===== config.mk =====
export PLATFORM = ihp-sg13g2
export DESIGN_NAME = serial_sink_to_memory
export DESIGN_NICKNAME = d
export VERILOG_FILES = /design/src/rtl/serial_sink_to_memory_pkg.sv /design/src/rtl/serial_rx_shifter.sv /design/src/rtl/serial_sink_to_memory.sv
export SDC_FILE = /design/constraint.sdc
export NUM_CORES = 1
export LEC_CHECK = 0
export ABC_AREA = 1
export BUFFER_PORTS_ARGS = -buffer_cell sg13g2_buf_4
export CORE_UTILIZATION = 46
export CTS_CLUSTER_DIAMETER = 100
export DETAILED_ROUTE_END_ITERATION = 8
export GPL_ROUTABILITY_DRIVEN = 0
export PLACE_DENSITY = 0.67
export SLEW_MARGIN = 20
export SYNTH_ARGS = -nofsm -noshare
export SYNTH_HDL_FRONTEND = slang
export SYNTH_SLANG_ARGS = --single-unit

===== constraint.sdc =====
create_clock -name clk -period 1.7 [get_ports clk]
set_input_delay 0.085 -clock clk [delete_from_list [all_inputs] [get_ports clk]]
set_output_delay 0.085 -clock clk [all_outputs]
set_load 0.03 [all_outputs]

===== src/rtl/serial_sink_to_memory_pkg.sv =====
// Shared definitions for the serial sink: frame geometry, FSM state encoding
// and a saturating counter helper.
`ifndef ADDR_SZ
`define ADDR_SZ 4
`endif
`ifndef PAYLOAD_SIZE
`define PAYLOAD_SIZE 8
`endif
`ifndef NUM_NODES
`define NUM_NODES 16
`endif
`ifndef FRAME_W
`define FRAME_W (`PAYLOAD_SIZE + `ADDR_SZ)
`endif

package serial_sink_to_memory_pkg;

    localparam int ADDR_SZ      = `ADDR_SZ;
    localparam int PAYLOAD_SIZE = `PAYLOAD_SIZE;
    localparam int FRAME_W      = `FRAME_W;

    typedef enum logic [2:0] {
        IDLE,
        RECV,
        DISCARD,
        CHECK,
        PAUSE
    } sink_state_t;

    // Event counters stick at all-ones instead of wrapping.
    function automatic logic [7:0] sat_inc(input logic [7:0] value);
        return (value == 8'hFF) ? value : value + 8'd1;
    endfunction

endpackage


===== src/rtl/serial_rx_shifter.sv =====
// Start-bit detector and LSB-first deserializer for one serial frame; shared
// with the router input ports.
module serial_rx_shifter
    import serial_sink_to_memory_pkg::*;
(
    input  logic               clk,
    input  logic               reset,
    input  logic               enable,
    input  logic               serial_in,
    output logic               start,
    output logic               frame_done,
    output logic [FRAME_W-1:0] shreg
);

    localparam int CNT_W = $clog2(FRAME_W + 1);

    logic             active;
    logic [CNT_W-1:0] bit_cnt;

    assign start      = enable && !active && serial_in;
    assign frame_done = active && (bit_cnt == CNT_W'(FRAME_W - 1));

    // Each data bit enters at the MSB so the first bit ends up at bit 0.
    always_ff @(posedge clk or negedge reset) begin
        if (!reset) begin
            active  <= 1'b0;
            bit_cnt <= '0;
            shreg   <= '0;
        end else if (start) begin
            active  <= 1'b1;
            bit_cnt <= '0;
        end else if (active) begin
            shreg   <= {serial_in, shreg[FRAME_W-1:1]};
            bit_cnt <= frame_done ? '0 : bit_cnt + CNT_W'(1);
            if (frame_done) begin
                active <= 1'b0;
            end
        end
    end

endmodule


===== src/rtl/serial_sink_to_memory.sv =====
// Serial link sink: deserializes frames, keeps payloads addressed to this node
// in a small message memory and back-pressures the upstream transmitter.
module serial_sink_to_memory
    import serial_sink_to_memory_pkg::*;
#(
    parameter int ID       = -1,
    parameter int MSG_SIZE = 3
) (
    input  logic                    clk,
    input  logic                    reset,
    input  logic                    serial_in,
    output logic                    busy,
    output logic [PAYLOAD_SIZE-1:0] payload,
    output logic                    payload_valid,
    output logic [7:0]              rx_count,
    output logic [7:0]              misroute_count,
    output logic [7:0]              overrun_count,
    output logic                    done,
    input  logic [3:0]              rd_idx,
    output logic [PAYLOAD_SIZE-1:0] rd_data
);

    localparam int PTR_W     = (MSG_SIZE > 1) ? $clog2(MSG_SIZE) : 1;
    localparam int MEM_DEPTH = 2 ** PTR_W;
    localparam logic [ADDR_SZ-1:0] ID_ADDR = ADDR_SZ'(ID);

    sink_state_t               state;
    logic                      rx_start;
    logic                      frame_done;
    logic [FRAME_W-1:0]        shreg;
    logic [PTR_W-1:0]          wr_ptr;
    logic                      hit;
    logic                      addr_match;
    logic [PAYLOAD_SIZE-1:0]   field;
    logic [PAYLOAD_SIZE-1:0]   mem [MEM_DEPTH];

    serial_rx_shifter u_shifter (
        .clk        (clk),
        .reset      (reset),
        .enable     (state == IDLE),
        .serial_in  (serial_in),
        .start      (rx_start),
        .frame_done (frame_done),
        .shreg      (shreg)
    );

    assign addr_match = (shreg[ADDR_SZ-1:0] == ID_ADDR);
    assign field      = shreg[FRAME_W-1:ADDR_SZ];

    // Once done, the pointer parks on the last slot instead of stepping past it.
    always_ff @(posedge clk or negedge reset) begin
        if (!reset) begin
            state          <= IDLE;
            busy           <= 1'b0;
            payload        <= '0;
            payload_valid  <= 1'b0;
            rx_count       <= '0;
            misroute_count <= '0;
            overrun_count  <= '0;
            done           <= 1'b0;
            wr_ptr         <= '0;
            hit            <= 1'b0;
        end else begin
            payload_valid <= 1'b0;
            case (state)
                IDLE: begin
                    if (rx_start) begin
                        busy <= 1'b1;
                        if (done) begin
                            overrun_count <= sat_inc(overrun_count);
                            state         <= DISCARD;
                        end else begin
                            state <= RECV;
                        end
                    end
                end
                RECV: begin
                    if (frame_done) state <= CHECK;
                end
                DISCARD: begin
                    if (frame_done) state <= IDLE;
                end
                CHECK: begin
                    hit <= addr_match;
                    if (addr_match) begin
                        payload  <= field;
                        rx_count <= sat_inc(rx_count);
                        if (int'(wr_ptr) == MSG_SIZE - 1) begin
                            done <= 1'b1;
                        end else begin
                            wr_ptr <= wr_ptr + PTR_W'(1);
                        end
                    end else begin
                        misroute_count <= sat_inc(misroute_count);
                    end
                    state <= PAUSE;
                end
                PAUSE: begin
                    payload_valid <= hit;
                    busy          <= done;
                    state         <= IDLE;
                end
                default: state <= IDLE;
            endcase
        end
    end

    // Message memory survives reset; only the write pointer is cleared.
    always_ff @(posedge clk) begin
        if (state == CHECK && addr_match && !done) begin
            mem[wr_ptr] <= field;
        end
    end

    assign rd_data = (int'(rd_idx) < MSG_SIZE) ? mem[PTR_W'(rd_idx)] : '0;

endmodule


==> flow_summary.yaml, run 1 <==
synthesis:
  yosys.area.top_type_share_pct: 57.9
  yosys-top-cells-count: "dfrbpq_1, nand2_1, o21ai_1"
  synth.cell_area_um2: 7610
  avgSynthCellArea_um2: 16.3
  synth_largest_area_cell: "dfrbpq_1"
  synth_ff_type: "dfrbpq_1"
  ys.warnings.count: 1
  yosysSeqAreaShare_pct: 57.9
  postSynthCellCount: 466
  ys_ff_latch: 90
  synth_area_leaders: "dfrbpq_1, o21ai_1, nand2_1"
  ys_types: 29
critical_path:
  worstPathRequired_ns: 1.90
  slowest_delay_ns: 0.31
  critPathKind: "flop to flop"
  worst_path_max_delay_cell: "nor4_2"
  reg2regPathDepth: 7
  crit_arrival_ns: 1.55
  r2r_slack_ns: 0.35
  critPathBufInv: 1
  r2r-start: "state[0]"
  cp_common_cell: "nand2_2"
  cp-end-kind: "flop"
  cpLargestDelayFamily: "simple AND/OR/NAND/NOR gates"
  path_max_fanout: 8
  start_kind: "flop"
  r2r-end: "mem[1][0]"
  path_cells: "nand2_2 > nor2_2 > nand2_2 > nor4_2 > buf_1 > nand2_1 > o21ai_1"
pwr:
  leakage_uw: 0.478
  ir_worst_vdd_mv: 12.9
  p_per_area_nw_per_um2: 619
floorplanning:
  fp.dieH_um: 164
  dieArea_um2: 26800
  initial_core_util_pct: 47.6
  coreArea_um2: 16000
  die_w_um: 164
  taps: 0
  io_pins: 50
  std_cell_rows: 33
drt:
  drt-pass1-iter-count: 4
  viasPerCell: 5.64
  drt_iter0_drc: 181
  antenna_left: 0
  vias: 3315
  drt_wl_total_um: 12900
  routedWlPerCell_um: 21.9
  drc: 0
placement:
  dp_worst_setup_slack_ns: 0.358
  placed_area_um2: 8630
  port_buffers: 49
  hpwl_um: 9930
  place_inst: 563
sta:
  period_share_pct: 79.2
  finClkSkew_ns: 0.00551
  setup_ws_ns: 0.354
  fin_crit_ns: 1.35
  max_slew_margin_pct: 85.8
  hold_viol_final: 0
  rsz0062_at_grt: "no"
  slew_violations: 0
  drv_fanout: 1
  setup_viol: 0
  worst_slew_pin_slew_ns: 0.357
  timing.fmax_mhz: 743
  tns_ns: 0
grt:
  grt_max_degree: 17
  grt_overflow: 0
  grt_usage_pct: 6.89
  grt_pass1_wl_um: 21000
  grt_pass1_vias: 3400
  antenna_found_initial: 0
clock_tree:
  numCtsBuffers: 17
  htreeDepth: 4
  cts_buffer_depth: 2
  cts_tree: "done"
  clk_pin_slew_worst_paths_ns: 0.03
  root_buffer: "buf_4"
  clk_latency_ns: 0.33
  cts.sinks: 90
finish:
  areaGrowthSynthToFinish_pct: 19.5
  design_area_um2: 9090
  drive_gt1_share_pct: 13.9
  insertedDiodeCount: 0
  final_cells: 588
  nets: 591
min_path:
  holdPathStages: 2
  hp-start: "busy"
  hold_class: "flop to flop"
  whs_endpoint: "busy"
job:
  max-cap-violations: 0
outcome:
  status: "finished with violations"
  violations: "fanout limit"
==> cell type report <==
cell class              instances  area, um2
inverters                      55        299
multi-input cells             304       2740
clock inverters                 6       32.7
tie cells                      32        232
repair buffers                 84        987
flip-flops and latches         90       4410
fillers                       877       6890
clock buffers                  17        392
==> power by group <==
group | internal, uW | switching [uW]
combinational | 322 | 550
sequential | 3330 | 181
clock | 719 | 524
==> state kept, by name, summed over array words and instances (netlist names), 2 cells and up <==
| register | count |
|---|---|
| mem | 32 |
| misroute_count | 8 |
| overrun_count | 8 |
| payload | 8 |
| rx_count | 8 |
| state | 3 |
| u_shifter.bit_cnt | 4 |
| u_shifter.shreg | 12 |
| wr_ptr | 2 |
==> how the worst max path moves through the flow <==
| stage | slack, ns | end | start | cells past startpoint |
|---|---|---|---|---|
| 2_1_floorplan | 0.56 | rx_count[0] | rx_count[0] | 5 |
| 3_3_place_gp | 0.42 | mem[1][5] | u_shifter.shreg[1] | 7 |
| 3_5_place_dp | 0.36 | mem[1][0] | state[0] | 7 |
| 4_1_cts | 0.35 | mem[1][0] | state[0] | 7 |
| 5_1_grt | 0.22 | overrun_count[3] | overrun_count[0] | 5 |
| 6_report | 0.35 | mem[1][0] | state[0] | 7 |
==> through the flow <==
stage	util, %	total power (uW)	hold WS, ns
after floorplan	-	4090	0.182
after global placement	54.0	4390	0.279
after detailed placement	54.0	4420	0.274
after CTS	56.9	5680	0.292
after global routing	56.9	5880	0.274
final	56.9	5630	0.289
==> placed cells by master (no fill, tap or decap), types with 2 or more instances in the layout <==
cell type / n
xnor2_1: 8
nor3_1: 3
buf_8: 16
nand2_2: 4
xor2_1: 4
buf_4: 50
nor3_2: 5
nand3_1: 39
o21ai_1: 79
nor2b_1: 10
nor4_1: 3
dlygate4sd3_1: 2
nand2b_1: 2
tiehi: 32
nor2_2: 2
inv_1: 61
nor2_1: 9
a21oi_1: 35
buf_1: 31
buf_2: 2
dfrbpq_1: 90
nand4_1: 4
nand2_1: 90
==> worst min-delay path, stage by stage, from the launching register on <==
cell and delay [ns]:
dfrbpq_1 0.18, a21oi_1 0.04, nor2b_1 0.03
==> logic make-up (layout without fill, tap and decap cells) <==
| kind of cell | after synthesis | in the layout | share of synthesized area (%) |
|---|---|---|---|
| multiplexers | 1 | 1 | 0.238 |
| XOR/XNOR | 12 | 12 | 2.29 |
| buffers and inverters | 71 | 162 | 5.96 |
| AND/OR/NAND/NOR | 175 | 175 | 19.6 |
| flip-flops | 90 | 90 | 57.9 |
| AO/OA/AOI/OAI | 116 | 116 | 13.9 |
| other | 1 | 32 | 0.0954 |
==> layer usage <==
metal   vias up  wire length, um  GRT usage [%]
Metal5        -                0              0
Metal1     1821                -              -
Metal4        0              137              0
Metal3       25             5640           10.8
Metal2     1469             7110           17.5
==> what timing repair did <==
item / 4_1_cts / 5_1_grt
setup buffers: 0 / 0
endpoints found under the hold margin: 3 / 0
gates resized for setup: 0 / 0
hold buffers: 2 / 0
(Power assumes the default switching activity.)
==> run 2: changes to the inputs <==
==> constraint.sdc (replaced) <==
create_clock -name clk -period 1.3 [get_ports clk]
set_input_delay 0.065 -clock clk [delete_from_list [all_inputs] [get_ports clk]]
set_output_delay 0.065 -clock clk [all_outputs]
set_load 0.03 [all_outputs]
==> flow_summary.yaml, run 2 (synthesis gave the netlist of run 1 again) <==
outcome:
  status: "finished with violations"
  violations: "fanout limit"
clock_tree:
  cts.sinks: 90
  clk_pin_slew_worst_paths_ns: 0.03
  htreeDepth: 4
  root_buffer: "buf_4"
  cts_buffer_depth: 2
  clk_latency_ns: 0.34
  cts_tree: "done"
  numCtsBuffers: 17
drt:
  drc: 0
  antenna_left: 0
  routedWlPerCell_um: 22.1
  vias: 3456
  viasPerCell: 5.72
  drt_iter0_drc: 192
  drt-pass1-iter-count: 5
  drt_wl_total_um: 13400
sta:
  drv_fanout: 1
  slew_violations: 0
  timing.hold.ws_ns: 0.289
  finClkSkew_ns: 0.00544
  max_slew_margin_pct: 86.7
  hold_viol_final: 0
  period_share_pct: 94.1
  worst_slew_pin_slew_ns: 0.333
  fin_crit_ns: 1.22
  setup_viol: 0
  timing.fmax_mhz: 818
  rsz0062_at_grt: "yes"
grt:
  grt_overflow: 0
  grt_usage_pct: 7.22
  antenna_found_initial: 0
  grt_max_degree: 17
  grt_pass1_vias: 3613
  grt_pass1_wl_um: 21800
critical_path:
  crit_arrival_ns: 1.43
  path_max_fanout: 8
  start_kind: "flop"
  cp-end-kind: "flop"
  r2r_slack_ns: 0.08
  path_cells: "nand2_1 > nor3_2 > nand2_2 > buf_1 > nor3_2 > nand2_2 > buf_4 > o21ai_1"
  critPathBufInv: 2
  worstPathRequired_ns: 1.51
  slowest_delay_ns: 0.20
  critPathKind: "flop to flop"
  worst_path_max_delay_cell: "dfrbpq_1"
  cpLargestDelayFamily: "simple AND/OR/NAND/NOR gates"
finish:
  regMostFlops: "mem"
  post-route-util_pct: 58.1
  drive_gt1_share_pct: 16.2
  layout_commonest_cell: "dfrbpq_1"
  final_cells: 604
  nets: 607
  top_regs: "mem x32, u_shifter.shreg x12"
  insertedDiodeCount: 0
  design_area_um2: 9280
  largest_reg_flops: 32
  areaGrowthSynthToFinish_pct: 22.0
  final_cell_mix: "dfrbpq_1, nand2_1, o21ai_1"
floorplanning:
  fp.dieH_um: 164
  initial_core_util_pct: 47.6
  coreArea_um2: 16000
  io_pins: 50
  std_cell_rows: 33
  dieArea_um2: 26800
  taps: 0
  die_w_um: 164
placement:
  port_buffers: 49
  place_inst: 570
  hpwl_um: 10300
  placed_area_um2: 8730
pwr:
  p_switching_uw: 1660
  netSwitchingFraction_pct: 22.4
  clock_power_share_pct: 21.8
  ir_worst_vdd_mv: 15.5
  p_seq_share_pct: 62.0
  power_frac_comb_pct: 16.2
  power.internal_uw: 5740
  power_uw: 7400
  p_per_area_nw_per_um2: 797
  leakage_uw: 0.474
job:
  max-cap-violations: 0
min_path:
  hold_class: "flop to flop"
## run 2: cell types whose count changed in the layout (fill, tap and decap cells not counted), sizes merged
cell | before | now
buf | 99 | 115
## run 2: worst register-to-register path: stages (launching register included)
cell and delay, ns:
dfrbpq_1 0.20, nand2_1 0.09, nor3_2 0.16, nand2_2 0.11, buf_1 0.10, nor3_2 0.09
nand2_2 0.14, buf_4 0.13, o21ai_1 0.08
## run 2: area by class of cell
type                            count  area, um2
Fill cell                         863       6700
Sequential cell                    90       4410
Multi-Input combinational cell    304       2750
Timing Repair Buffer              100       1170
Clock buffer                       17        392
Inverter                           55        299
Tie cell                           32        232
Clock inverter                      6       32.7
## run 2: worst paths after layout
path | from | end | cells past startpoint
worst min register to register | mem[2][6] | mem[2][6] | 2
min in group asynchronous | reset | misroute_count[5] | 2
worst max-delay path | u_shifter.shreg[1] | mem[2][0] | 8
worst max register to register | u_shifter.shreg[1] | mem[2][0] | 8
worst min-delay path | mem[2][6] | mem[2][6] | 2
max in group asynchronous | reset | u_shifter.shreg[5] | 4
## run 2: layer usage
| metal | track usage [%] | vias to the layer above | wire (um) |
|---|---|---|---|
| Metal1 | - | 1858 | - |
| Metal2 | 18.8 | 1530 | 7510 |
| Metal3 | 10.9 | 63 | 5590 |
| Metal4 | 0.0171 | 5 | 251 |
| Metal5 | 0 | - | 14 |
## run 2: metrics by stage
stage          worst slack (ns)  TNS [ns]
6_report                 0.0773         0
5_1_grt                 -0.0260   -0.0992
4_1_cts                 0.00883         0
3_5_place_dp             0.0486         0
3_3_place_gp              0.145         0
2_1_floorplan             0.155         0
## run 2: what timing repair did
action,4_1_cts,5_1_grt
gates resized for setup,0,6
setup buffers,0,9
hold buffers,2,0
hold endpoints to repair,7,0
endpoints found under the setup margin,0,28
## run 2: power by group through the flow
stage / logic [uW] / clock network [uW] / registers (uW)
final: 1200 / 1610 / 4590
after global placement: 1160 / 0 / 4620
after global routing: 1350 / 1750 / 4630
after CTS: 1200 / 1660 / 4590
after detailed placement: 1180 / 0 / 4630
after floorplan: 681 / 0 / 4660
